--- src/rtl/attn_ctrl_pkg.sv ---
// attn_ctrl_pkg: shared state encoding and run-length helper for the attention scheduler
package attn_ctrl_pkg;
  typedef enum logic [1:0] {IDLE, LOAD_W, RUN, DONE} state_t;
  function automatic int run_cycles(int n, int k);
    return 4 * n + 2 + k;
  endfunction
endpackage

--- src/rtl/attn_sched_if.sv ---
// attn_sched_if: host-side job handshake plus array control outputs of the scheduler
interface attn_sched_if import attn_ctrl_pkg::*; #(parameter int N = 4, parameter int K = 4);
  localparam int CW = $clog2(run_cycles(N, K) + 1);
  logic start_valid, start_ready, reload_weights, abort;
  logic weight_load_enable, do_process, qk_cap, exp_cap, out_cap, result_valid, busy;
  logic [CW-1:0] cycle_cnt;
  logic [N-1:0] q_lane_en;
  logic [15:0] jobs_done;
  modport master (
    output start_valid, reload_weights, abort,
    input start_ready, weight_load_enable, do_process, cycle_cnt, q_lane_en,
    input qk_cap, exp_cap, out_cap, result_valid, busy, jobs_done
  );
  modport slave (
    input start_valid, reload_weights, abort,
    output start_ready, weight_load_enable, do_process, cycle_cnt, q_lane_en,
    output qk_cap, exp_cap, out_cap, result_valid, busy, jobs_done
  );
endinterface

--- src/rtl/attn_cycle_counter.sv ---
// attn_cycle_counter: clearable up-counter flagging when it reaches a programmable last value
module attn_cycle_counter #(parameter int W = 5) (
  input  logic         clk,
  input  logic         reset,
  input  logic         clear,
  input  logic         enable,
  input  logic [W-1:0] last,
  output logic [W-1:0] count,
  output logic         tc
);
  // count up while enabled, restart from zero on clear
  always_ff @(posedge clk or posedge reset)
    if (reset) count <= '0;
    else if (clear) count <= '0;
    else if (enable) count <= count + 1'b1;
  assign tc = count == last;
endmodule

--- src/rtl/attn_sched.sv ---
// attn_sched: sequences weight load, systolic run and completion for one attention job
module attn_sched import attn_ctrl_pkg::*; #(
  parameter int N = 4,
  parameter int K = 4,
  parameter int WLOAD_CYCLES = 3
) (
  input logic clk,
  input logic reset,
  attn_sched_if.slave bus
);
  localparam int RC = run_cycles(N, K);
  localparam int CW = $clog2(RC + 1);
  localparam int TW = $clog2((RC > WLOAD_CYCLES ? RC : WLOAD_CYCLES) + 1);
  state_t state, nxt;
  logic loaded, hs, tc, run;
  logic [15:0] jobs_q;
  logic [TW-1:0] cnt, last;
  int c;
  assign bus.start_ready = state == IDLE && !bus.abort;
  assign hs = bus.start_valid && bus.start_ready;
  assign run = state == RUN;
  assign last = state == LOAD_W ? TW'(WLOAD_CYCLES - 1) : TW'(RC);
  // one counter times both the weight load and the run; it restarts on every state change
  attn_cycle_counter #(.W(TW)) u_cnt (
    .clk(clk), .reset(reset), .clear(nxt != state || state == IDLE), .enable(1'b1),
    .last(last), .count(cnt), .tc(tc)
  );
  // state, weights-resident flag and completed-job counter
  always_ff @(posedge clk or posedge reset)
    if (reset) begin
      state <= IDLE;
      loaded <= 1'b0;
      jobs_q <= '0;
    end else begin
      state <= nxt;
      loaded <= state == LOAD_W ? nxt == RUN : loaded;
      jobs_q <= jobs_q + 16'(nxt == DONE);
    end
  // next state: abort wins everywhere except idle, otherwise advance on terminal count
  always_comb begin
    nxt = state;
    if (state != IDLE && bus.abort) nxt = IDLE;
    else if (state == IDLE) nxt = hs ? ((bus.reload_weights || !loaded) ? LOAD_W : RUN) : IDLE;
    else nxt = state == LOAD_W ? (tc ? RUN : LOAD_W) : run ? (tc ? DONE : RUN) : IDLE;
  end
  // array controls and capture windows decoded from the registered state and count
  always_comb begin
    c = int'(cnt);
    bus.weight_load_enable = state == LOAD_W;
    bus.do_process = run;
    bus.result_valid = state == DONE;
    bus.busy = state != IDLE;
    bus.jobs_done = jobs_q;
    bus.cycle_cnt = run ? CW'(cnt) : '0;
    bus.qk_cap = run && c >= N + 1 && c <= 3 * N - 1;
    bus.exp_cap = run && c >= N + 1 + K && c <= 3 * N - 1 + K;
    bus.out_cap = run && c >= 2 * N + 2 + K && c <= 4 * N + K;
    bus.q_lane_en = '0;
    for (int j = 0; j < N; j++) bus.q_lane_en[j] = run && c >= j && c < j + N;
  end
endmodule

--- src/flat_wrapper.sv ---
// flat-port wrapper written by rule: the top's interface ports become plain ports
module attn_sched_flat import attn_ctrl_pkg::*;
#(
  parameter int N = 4,
  parameter int K = 4,
  parameter int WLOAD_CYCLES = 3
)
  (clk, reset, bus_start_valid, bus_reload_weights, bus_abort, bus_start_ready, bus_weight_load_enable, bus_do_process, bus_cycle_cnt, bus_q_lane_en, bus_qk_cap, bus_exp_cap, bus_out_cap, bus_result_valid, bus_busy, bus_jobs_done);
  attn_sched_if #(.N(N), .K(K)) bus_i ();
  input logic clk;
  input logic reset;
  input wire logic [$bits(bus_i.start_valid)-1:0] bus_start_valid;
  input wire logic [$bits(bus_i.reload_weights)-1:0] bus_reload_weights;
  input wire logic [$bits(bus_i.abort)-1:0] bus_abort;
  output wire logic [$bits(bus_i.start_ready)-1:0] bus_start_ready;
  output wire logic [$bits(bus_i.weight_load_enable)-1:0] bus_weight_load_enable;
  output wire logic [$bits(bus_i.do_process)-1:0] bus_do_process;
  output wire logic [$bits(bus_i.cycle_cnt)-1:0] bus_cycle_cnt;
  output wire logic [$bits(bus_i.q_lane_en)-1:0] bus_q_lane_en;
  output wire logic [$bits(bus_i.qk_cap)-1:0] bus_qk_cap;
  output wire logic [$bits(bus_i.exp_cap)-1:0] bus_exp_cap;
  output wire logic [$bits(bus_i.out_cap)-1:0] bus_out_cap;
  output wire logic [$bits(bus_i.result_valid)-1:0] bus_result_valid;
  output wire logic [$bits(bus_i.busy)-1:0] bus_busy;
  output wire logic [$bits(bus_i.jobs_done)-1:0] bus_jobs_done;
  assign bus_i.start_valid = bus_start_valid;
  assign bus_i.reload_weights = bus_reload_weights;
  assign bus_i.abort = bus_abort;
  assign bus_start_ready = bus_i.start_ready;
  assign bus_weight_load_enable = bus_i.weight_load_enable;
  assign bus_do_process = bus_i.do_process;
  assign bus_cycle_cnt = bus_i.cycle_cnt;
  assign bus_q_lane_en = bus_i.q_lane_en;
  assign bus_qk_cap = bus_i.qk_cap;
  assign bus_exp_cap = bus_i.exp_cap;
  assign bus_out_cap = bus_i.out_cap;
  assign bus_result_valid = bus_i.result_valid;
  assign bus_busy = bus_i.busy;
  assign bus_jobs_done = bus_i.jobs_done;
  attn_sched #(.N(N), .K(K), .WLOAD_CYCLES(WLOAD_CYCLES)) u_core (.clk(clk), .reset(reset), .bus(bus_i));
endmodule
--- config.mk ---
export PLATFORM = asap7
export DESIGN_NAME = attn_sched_flat
export DESIGN_NICKNAME = d
export VERILOG_FILES = /design/src/rtl/attn_ctrl_pkg.sv /design/src/rtl/attn_sched_if.sv /design/src/rtl/attn_cycle_counter.sv /design/src/rtl/attn_sched.sv /design/src/flat_wrapper.sv
export SDC_FILE = /design/constraint.sdc
export NUM_CORES = 1
export LEC_CHECK = 0
export BUFFER_PORTS_ARGS = -buffer_cell BUFx2_ASAP7_75t_R
export CAP_MARGIN = 40
export CORE_UTILIZATION = 35
export CORNER = TC
export DETAILED_ROUTE_END_ITERATION = 6
export PLACE_DENSITY = 0.64
export SETUP_SLACK_MARGIN = 40.0
export SLEW_MARGIN = 10
export SYNTH_ARGS = -nofsm -noshare
export SYNTH_HDL_FRONTEND = slang
export SYNTH_SLANG_ARGS = --single-unit
--- constraint.sdc ---
# times in ps, capacitances in fF
create_clock -name clk -period 280 [get_ports clk]
set_clock_uncertainty 5 [all_clocks]
set_input_delay 56 -clock clk [delete_from_list [all_inputs] [get_ports clk]]
set_output_delay 56 -clock clk [all_outputs]
set_load 1 [all_outputs]
==> results.md, run 1 <==
* Post-DP HPWL at 368 microns
* Wire length on M3 at 257 microns
* CTS tree: built
* Worst skew pair latency at 49 ps
* Setup violators final at 31
* # IOs at 38
* Clock root cell: BUFx2
* Row count at 29
* Worst setup SP type: register
* RSZ-0062 raised after global routing: yes
* Outcome: finished with violations
* Avg Inst Size Synth at 0.142 sq um
* Hold Vio Cnt, Final at 0
* Crit Path Max Fanout at 4
* WP data required at 219 ps
* Adder-cell share of the synthesized area at 0
* Peak supply drop at 3.35 mV
* Pre-antenna DRT Iters at 3
* Max-cap viol count at 0
* Clk buf depth at 2
* CTS H-tree depth at 1
* Nets at 278
* Final Non-Filler Cells at 330
* Drt total wl at 497 microns
* Final worst slack at -38.6 ps
* Iter 0 DRT Violations at 21
* Filler cells at 333
* Unique masters post-synth at 39
* ANT cells at 0
* Most common cell after layout, fill and taps aside: BUFx3
* Top FF cell, synth: DFFASRHQNx1
* Main combinational cell family by area after synthesis: simple AND/OR/NAND/NOR gates
* Die Y at 10.1 microns
* Number of buffers created by CTS at 3
* Syn Std Cell Area at 22.7 sq um
* Setup CP Type: register to output pin
* Sequential share of the synthesized area at 0.400
* CP Data Arrival Time at 258 ps
* Die area at 101 sq um
* Initial Util at 0.363
* First-pass GRT wire length at 793 microns
* M3 Use GR at 0.128
* Grt M2 use at 0.131
* Synth-to-Final Area Change at 55.8%
* Post-synthesis compound-gate area fraction at 0.119
* Vias at 1,934
* Post-route clock period utilization at 1.14
* Clk slew on worst S/H paths at 40 ps
* Vias in the first global route at 1,745
* Hold Path Class: input pin to async pin
* WL M2 at 179 microns
* Max Freq at 3140 MHz
* Remaining DRCs at 0
* Crit path capture type: output pin
* Via-to-Cell Ratio at 5.86
* Mapped Cells at 160
* Placer Congestion at 0.525
* Fin. max-slew vios at 0
* Largest net degree at the start of global routing at 25
* Tmin final at 319 ps
* Lkg Pwr at 0.0387 uW
* Chip width at 10.1 microns
* Clock Sinks at 24
* Synthesized flop and latch total at 24
* Gr usage total at 0.0608
* PD cells at 10,400 nW/um^2
* Most frequent cells in the layout: BUFx3 (54), DFFASRHQNx1 (24), TIEHIx1 (24), BUFx2 (21)
* Layout cell share with drive strength beyond 1 at 0.555
* Xor/xnor share of the synthesized area at 0.0815
* CORE AREA at 62.6 sq um
* Placed instance count at 300
* GR Overflow Total at 0
* Layer with the highest usage: M2
* Antenna Nets Post-Route at 0
* Wire length on M4 at 34 microns
* Post-synthesis async set-or-reset flop share at 1.00
* Slew margin rel. at 0.769
* Simple-Gate Fraction of Synth Area at 0.303
* Yosys synthesis warning count at 1
* IO Port Bufs at 37
* Worst Tran Pin Value at 74.1 ps
* WL/cell at 1.51 microns
* M4 Use GR at 0.0105
* Cts hold-fix bufs at 0
* Setup TNS at -399 ps
* Failing checks: setup timing
* Reg2Reg Depth at 7
-- worst max-delay path, stage by stage (launching register included) --
cell	delay [ps]
DFFASRHQNx1	80
INVx1	19
BUFx3	20
AO21x1	19
AND2x2	21
AND4x1	30
BUFx3	18
-- flip-flops by register name, indices dropped and copies added (netlist names) --
signal	count
u_core.bus.jobs_done	16
u_core.loaded	1
u_core.state	2
u_core.u_cnt.count	5
-- routing by layer --
metal	vias to the layer above	part of all wire
M1	752	-
M2	1051	0.36
M3	101	0.52
M4	30	0.068
M5	0	0.052
M6	0	0
M7	-	0
-- repair_timing --
action	CTS	global route
cloned	1	0
setup endpoints to repair	42	50
pin swaps	27	15
setup buffers	13	12
resized for setup	36	23
-- through the flow --
stage                     total power [uW]  setup WS (ps)  utilization  hold WS, ps  area (sq um)
final                                  369          -38.6        0.566         22.2          35.4
after detailed placement               243          -4.35        0.488         57.6          30.5
after global placement                 243           1.34        0.488         56.6          30.5
after floorplan                        189          -12.9            -         54.0          24.2
after global routing                   382          -46.8        0.566         23.5          35.4
after CTS                              352          -37.0        0.535         23.4          33.5
-- cells in the mapped netlist (2+ instances only) --
master,count,share of area
BUFx3,3,0.012
NOR2x1,5,0.019
AND2x2,11,0.042
XNOR2x2,3,0.021
AND4x1,12,0.054
OR2x2,3,0.012
AOI21x1,2,0.010
XNOR2x1,6,0.046
XOR2x2,2,0.014
AND5x1,3,0.015
OAI21x1,2,0.010
OA21x2,7,0.031
DFFASRHQNx1,24,0.40
BUFx2,2,0.0064
OR3x1,4,0.015
OR4x2,4,0.021
OA22x2,2,0.013
AND3x1,8,0.031
OR4x1,5,0.022
INVx2,2,0.0051
NAND2x1,3,0.012
OR5x1,7,0.036
INVx1,24,0.046
-- logic make-up (layout without fill, tap and decap cells) --
logic type,Yosys count,after routing
flops,24,24
buf+inv,34,123
other cells,1,24
xor+xnor,11,11
simple gates,69,69
compound gates,21,21
-- path summary, 6_finish.rpt --
kind | startpoint | endpoint | slack (ps)
worst max-delay path | u_core.u_cnt.count[0] | bus_q_lane_en[3] | -39
worst min-delay path | reset | u_core.bus.jobs_done[7] | 22
worst max register to register | u_core.u_cnt.count[4] | u_core.bus.jobs_done[6] | -22
worst min register to register | u_core.bus.jobs_done[15] | u_core.bus.jobs_done[15] | 59
max in group asynchronous | reset | u_core.state[0] | 220
min in group clk | bus_abort | u_core.loaded | 29
-- layout make-up --
cell class	count	area [sq um]	area share
timing repair buffer	92	9.42	0.266
inverter	27	1.50	0.0424
clock buffer	4	0.394	0.0111
sequential	24	9.10	0.257
tap	58	1.69	0.0478
multi-input combinational	101	12.3	0.346
tie	24	1.05	0.0296
-- where the power goes --
part / switching, uW / internal [uW]
Combinational: 101 / 131
Sequential: 6.31 / 76.6
Clock: 30.2 / 23.1
Total: 138 / 231
Power figures use the tool's default switching activity.
==> run 2: changes to the inputs <==
Settings changed: PLACE_DENSITY 0.64 to 0.63.
Clock period 280 ps to 340 ps, I/O delays scaled along.
==> run 2 against run 1 <==
  * The run now ends clean
  * Critical path depth fell by 1
  * Global-route usage fell by 0.48 points
  * Clock-buffer cell count did not move
  * Clock power fell by 17%
  * Non-clock buffer count fell by 29
  * Critical endpoint is now bus_qk_cap
  * Highest routed layer unchanged
==> results.md, run 2 (same netlist as run 1, synthesis figures left out) <==
* Outcome: complete, no violations
* Highest Signal Layer: M5
* Wire length on M3 at 220 microns
* Drt total wl at 455 microns
* Worst skew pair latency at 49 ps
* GR Overflow Total at 0
* Vias in the first global route at 1,672
* Chip width at 10.1 microns
* Setup CP Type: register to output pin
* WHS Path Cells at 3
* # IOs at 38
* Via-to-Cell Ratio at 5.82
* Most common cell after layout, fill and taps aside: BUFx2
* Setup TNS at 0 ps
* IO Port Bufs at 37
* Slew margin rel. at 0.361
* Crit path capture type: output pin
* ANT cells at 0
* WP data required at 267 ps
* Tmin final at 328 ps
* Post-DP HPWL at 347 microns
* Clk buf depth at 2
* Synth-to-Final Area Change at 35.9%
* WL M2 at 185 microns
* CORE AREA at 62.6 sq um
* Hold Path Class: input pin to register
* CP Data Arrival Time at 255 ps
* Die area at 101 sq um
* Reg2Reg Depth at 7
* Remaining DRCs at 0
* Wire length on M4 at 28 microns
* CTS H-tree depth at 1
* Vias at 1,752
* Setup Slack @ Placement at 28.0 ps
* Fin. max-slew vios at 0
* R2R Path Start: u_core.u_cnt.count[1]
* End of the worst hold path: u_core.loaded
* Row count at 29
* CP cell instances: AND2x4, OR3x1, OAI21x1, AND3x1, BUFx3
* Clock Sinks at 24
* PD cells at 8290 nW/um^2
* Reg2reg setup slack at 27 ps
* Max Freq at 3040 MHz
* Layout cell share with drive strength beyond 1 at 0.457
* Critical Path Max Stage Delay at 88 ps
* Iter 0 DRT Violations at 33
* CTS tree: built
* Antenna Nets Post-Route at 0
* Flop pwr share at 0.279
* RSZ-0062 raised after global routing: yes
* Combinational share of power at 0.547
* Initial Util at 0.363
* Pre-antenna DRT Iters at 3
* Gr usage total at 0.0560
* Most frequent cells in the layout: BUFx2 (32), BUFx3 (29), INVx1 (24), DFFASRHQNx1 (24), TIEHIx1 (24)
* Switching pwr at 103 uW
* Crit path max-delay cell type: DFFASRHQNx1
* Setup violators final at 0
* Number of buffers created by CTS at 3
* Crit path depth at 5
* Max reg flops at 16
* Die Y at 10.1 microns
* Nets at 249
* Net Sw Frac at 0.401
* Hold slack at 38.7 ps
* Top delay family on crit path: simple AND/OR/NAND/NOR gates
* WL/cell at 1.51 microns
* Crit Path Max Fanout at 6
* Worst setup SP type: register
* Worst Tran Pin Value at 204 ps
* Post-route clock period utilization at 0.966
* Hold Vio Cnt, Final at 0
* Final worst slack at 11.6 ps
* Clock root cell: BUFx2
* Lkg Pwr at 0.0280 uW
* Clk slew on worst S/H paths at 41 ps
* Placer Congestion at 0.523
* First-pass GRT wire length at 744 microns
* Min-Delay Startpoint: bus_abort
* Clk pwr share at 0.174
* R2R Path End: u_core.bus.jobs_done[9]
* Peak supply drop at 2.20 mV
* Internal Pwr Total at 153 uW
* Largest net degree at the start of global routing at 25
* Worst path buffer plus inverter count at 1
* Max-cap viol count at 0
run 2: cell types whose count changed in the layout (fill, tap and decap cells not counted), moves of 4 or more:
cell | before | now
BUFx3 | 54 | 29
INVx2 | 6 | 1
INVx1 | 16 | 24
BUFx6f | 16 | 5
BUFx12f | 4 | 0
BUFx2 | 21 | 32
run 2: final cells by class:
type / count / area, sq um
Clock buffer: 4 / 0.394
Multi-Input combinational cell: 101 / 11.9
Fill cell: 348 / 31.7
Inverter: 27 / 1.33
Tie cell: 24 / 1.05
Timing Repair Buffer: 63 / 5.38
Tap cell: 58 / 1.69
Sequential cell: 24 / 9.10
run 2: repair_timing:
| action | 4_1_cts | 5_1_grt |
|---|---|---|
| resized for setup | 14 | 5 |
| hold endpoints to repair | 0 | 0 |
| pin swaps | 13 | 10 |
| hold buffers | 0 | 0 |
| setup buffers | 11 | 7 |
| setup endpoints to repair | 27 | 27 |
run 2: metal layers:
layer	global-route usage	vias to the layer above
M7	0	-
M3	0.110	76
M5	0.0211	0
M6	0	0
M1	-	696
M2	0.129	955
M4	0.0122	25
run 2: worst max-delay path by stage:
stage          slack, ps             startpoint                        to
2_1_floorplan         42        u_core.state[1]   u_core.bus.jobs_done[9]
4_1_cts               10  u_core.u_cnt.count[1]                bus_qk_cap
6_report              12  u_core.u_cnt.count[1]                bus_qk_cap
3_5_place_dp          28              bus_abort   u_core.bus.jobs_done[2]
3_3_place_gp          30  u_core.u_cnt.count[1]  u_core.bus.jobs_done[13]
5_1_grt                5  u_core.u_cnt.count[1]          bus_q_lane_en[3]
run 2: metrics by stage:
step                      utilization  cell area (sq um)  power, uW  cells
after floorplan                     -               23.7        153    183
after global placement          0.448               28.0        179    279
after detailed placement        0.448               28.0        179    279
after CTS                       0.481               30.1        243    294
after global routing            0.493               30.9        266    301
final                           0.493               30.9        256    301
run 2: worst min-delay path, delay by kind of cell:
family / cells / cell delay (ps)
buffers and inverters: 1 / 20
AND/OR/NAND/NOR: 1 / 20
AO/OA/AOI/OAI: 1 / 7
run 2: power by group through the flow:
stage / Combinational, uW / Sequential [uW] / Clock (uW)
after CTS: 126 / 71.7 / 45.5
after detailed placement: 99.6 / 79.3 / 0
after floorplan: 80.8 / 72.4 / 0
after global placement: 99.8 / 79.4 / 0
after global routing: 147 / 72.3 / 47.4
final: 140 / 71.5 / 44.5
==> run 3: changes to the inputs <==
Settings changed: SYNTH_HIERARCHICAL set to 1, SYNTH_MINIMUM_KEEP_SIZE set to 0.
==> run 3 against run 2 <==
  * The flow now finishes with violations (setup timing)
  * Non-clock buffer count is 4 higher
  * Cell area is 6.7% higher
  * Via count is 2.3% higher
  * Clock-buffer cell count is 1 lower
  * Core utilization is 0.54 points higher
==> results.md, run 3 <==
* Outcome: finished with violations
* Failing checks: setup timing
* PD cells at 8720 nW/um^2
* Util after Layout at 0.499
* R2R Path Start: u_core/state[0]
* First-pass GRT wire length at 730 microns
* CP startpoint: u_core/state[0]
* Area leader, netlist: DFFASRHQNx1
* Top FF cell, synth: DFFASRHQNx1
* CTS tree: built
* Synth cell count leaders: INVx1 (30), DFFASRHQNx1 (24), OR3x1 (15), AND3x1 (13), XNOR2x1 (13)
* WL/cell at 1.35 microns
* Fin. max-slew vios at 0
* Number of buffers created by CTS at 3
* Syn Std Cell Area at 23.6 sq um
* RSZ-0062 raised after global routing: yes
* Tmin final at 379 ps
* Reg2reg setup slack at -39 ps
* CORE AREA at 66.0 sq um
* Worst setup SP type: register
* Unique masters post-synth at 36
* ANT cells at 0
* Sequential share of the synthesized area at 0.386
* Post-route clock period utilization at 1.11
* Avg Inst Size Synth at 0.138 sq um
* Lkg Pwr at 0.0320 uW
* Crit path capture type: register
* Most common cell after layout, fill and taps aside: BUFx3
* Vias in the first global route at 1,689
* Slew margin rel. at 0.501
* Gr usage total at 0.0543
* Drt total wl at 438 microns
* Setup violators final at 15
* Pre-antenna DRT Iters at 3
* Hold Path Class: input pin to async pin
* Worst Tran Pin Value at 160 ps
* Iter 0 DRT Violations at 44
* IO Port Bufs at 37
* Area fraction of the dominant cell type after synthesis at 0.386
* Mapped Cells at 171
* # IOs at 38
* Post-DP HPWL at 330 microns
* CTS H-tree depth at 1
* Clock root cell: BUFx2
* Max reg flops at 16
* Antenna Nets Post-Route at 0
* Synth-to-Final Area Change at 39.8%
* Hold Vio Cnt, Final at 0
* Setup Slack @ Placement at -48.7 ps
* Reg2Reg Depth at 10
* R2R Path End: u_core/bus.jobs_done[14]
* Post-synthesis async set-or-reset flop share at 1.00
* CP Data Arrival Time at 411 ps
* Vias at 1,792
* Clock Sinks at 24
* Max Freq at 2640 MHz
* Placed instance count at 303
* Yosys synthesis warning count at 34
* Nets at 271
* Initial Util at 0.357
* Clk buf depth at 2
* Chip width at 10.2 microns
* Crit Path Max Fanout at 7
* Remaining DRCs at 0
* Synthesized flop and latch total at 24
* Row count at 30
* Max-cap viol count at 0
* Clk slew on worst S/H paths at 39 ps
* Via-to-Cell Ratio at 5.53
* Peak supply drop at 2.73 mV
* Most frequent cells in the layout: BUFx3 (34), TIEHIx1 (30), BUFx2 (29), DFFASRHQNx1 (24), INVx1 (23)
* Layout cell share with drive strength beyond 1 at 0.439
* Final Non-Filler Cells at 324
* Tot Pwr at 287 uW
* Placer Congestion at 0.516
* GR Overflow Total at 0
* Count leader, synth: INVx1
* Die area at 104 sq um
* Setup CP Type: register to register
* WP data required at 372 ps
* Final worst slack at -38.8 ps
* Die Y at 10.2 microns
* Worst skew pair latency at 49 ps
* Top cells by area, synth: DFFASRHQNx1 (39%), XNOR2x1 (9.6%), INVx1 (5.6%), OR3x1 (5.6%), AND3x1 (4.8%)
* Largest net degree at the start of global routing at 20
-- run 3: cell types whose count changed after synthesis, sizes merged, moves of 2 or more --
cell | before | now
OR3 | 4 | 15
XNOR2 | 9 | 19
AND4 | 12 | 3
INV | 27 | 35
OA21 | 7 | 1
AND3 | 9 | 13
XOR2 | 2 | 6
OR5 | 7 | 4
AND2 | 11 | 9
AO21 | 1 | 3
NAND3 | 0 | 2
NOR2 | 6 | 4
OA22 | 2 | 0
OR2 | 3 | 1
-- run 3: area by class of cell --
class	instances	area [sq um]
Tap cell	60	1.75
Fill cell	374	33.1
Timing Repair Buffer	67	5.98
Tie cell	32	1.40
Clock buffer	3	0.219
Inverter	35	1.94
Sequential cell	24	9.10
Multi-Input combinational cell	103	12.6
-- run 3: how the worst max path moves through the flow --
| stage | to | slack, ps | depth (start not counted) |
|---|---|---|---|
| 2_1_floorplan | u_core/bus.jobs_done[11] | -53 | 11 |
| 3_3_place_gp | u_core/bus.jobs_done[4] | -42 | 11 |
| 3_5_place_dp | u_core/bus.jobs_done[4] | -49 | 11 |
| 4_1_cts | u_core/bus.jobs_done[12] | -39 | 10 |
| 5_1_grt | u_core/bus.jobs_done[12] | -45 | 10 |
| 6_report | u_core/bus.jobs_done[14] | -39 | 10 |
-- run 3: metal layers --
layer  vias up  GRT usage  wire (microns)
M7           -          0               0
M6           0          0               0
M5           0     0.0217              22
M4          29     0.0140              38
M3          99      0.113             223
M2         967      0.115             153
M1         697          -               -
-- run 3: what timing repair did --
item | 4_1_cts | 5_1_grt
hold buffers | 0 | 0
cloned | 1 | 1
endpoints found under the setup margin | 26 | 28
setup buffers | 8 | 8
pin swaps | 15 | 16
gates resized for setup | 22 | 15
-- run 3: critical path, cell delays in order (launching register included) --
cell and delay (ps):
DFFASRHQNx1 68, INVx1 18, AND2x4 23, INVx3 8
XOR2x2 32, AND5x2 38, INVx2 9, OR3x1 32
AO32x2 49, OR5x1 52, XNOR2x2 31
-- run 3: per-stage QoR --
stage	hold WS (ps)	TNS [ps]	instance area, sq um
5_1_grt	13.4	-527	33.0
4_1_cts	13.1	-389	31.7
6_report	12.9	-399	33.0
2_1_floorplan	52.5	-685	25.1
3_5_place_dp	58.3	-500	30.2
3_3_place_gp	57.2	-457	30.2
-- run 3: kinds of logic after synthesis --
logic type	count (synthesis)	synth area share
flip-flops	24	0.386
buffers and inverters	42	0.0989
other	3	0.00557
XOR/XNOR	25	0.178
AO/OA/AOI/OAI	11	0.0519
AND/OR/NAND/NOR	66	0.280
-- run 3: power by group --
group / total [uW] / internal, uW / switching [uW]
clock: 33.5 / 9.28 / 24.3
combinational: 163 / 86.6 / 76.8
sequential: 90.2 / 80.9 / 9.28
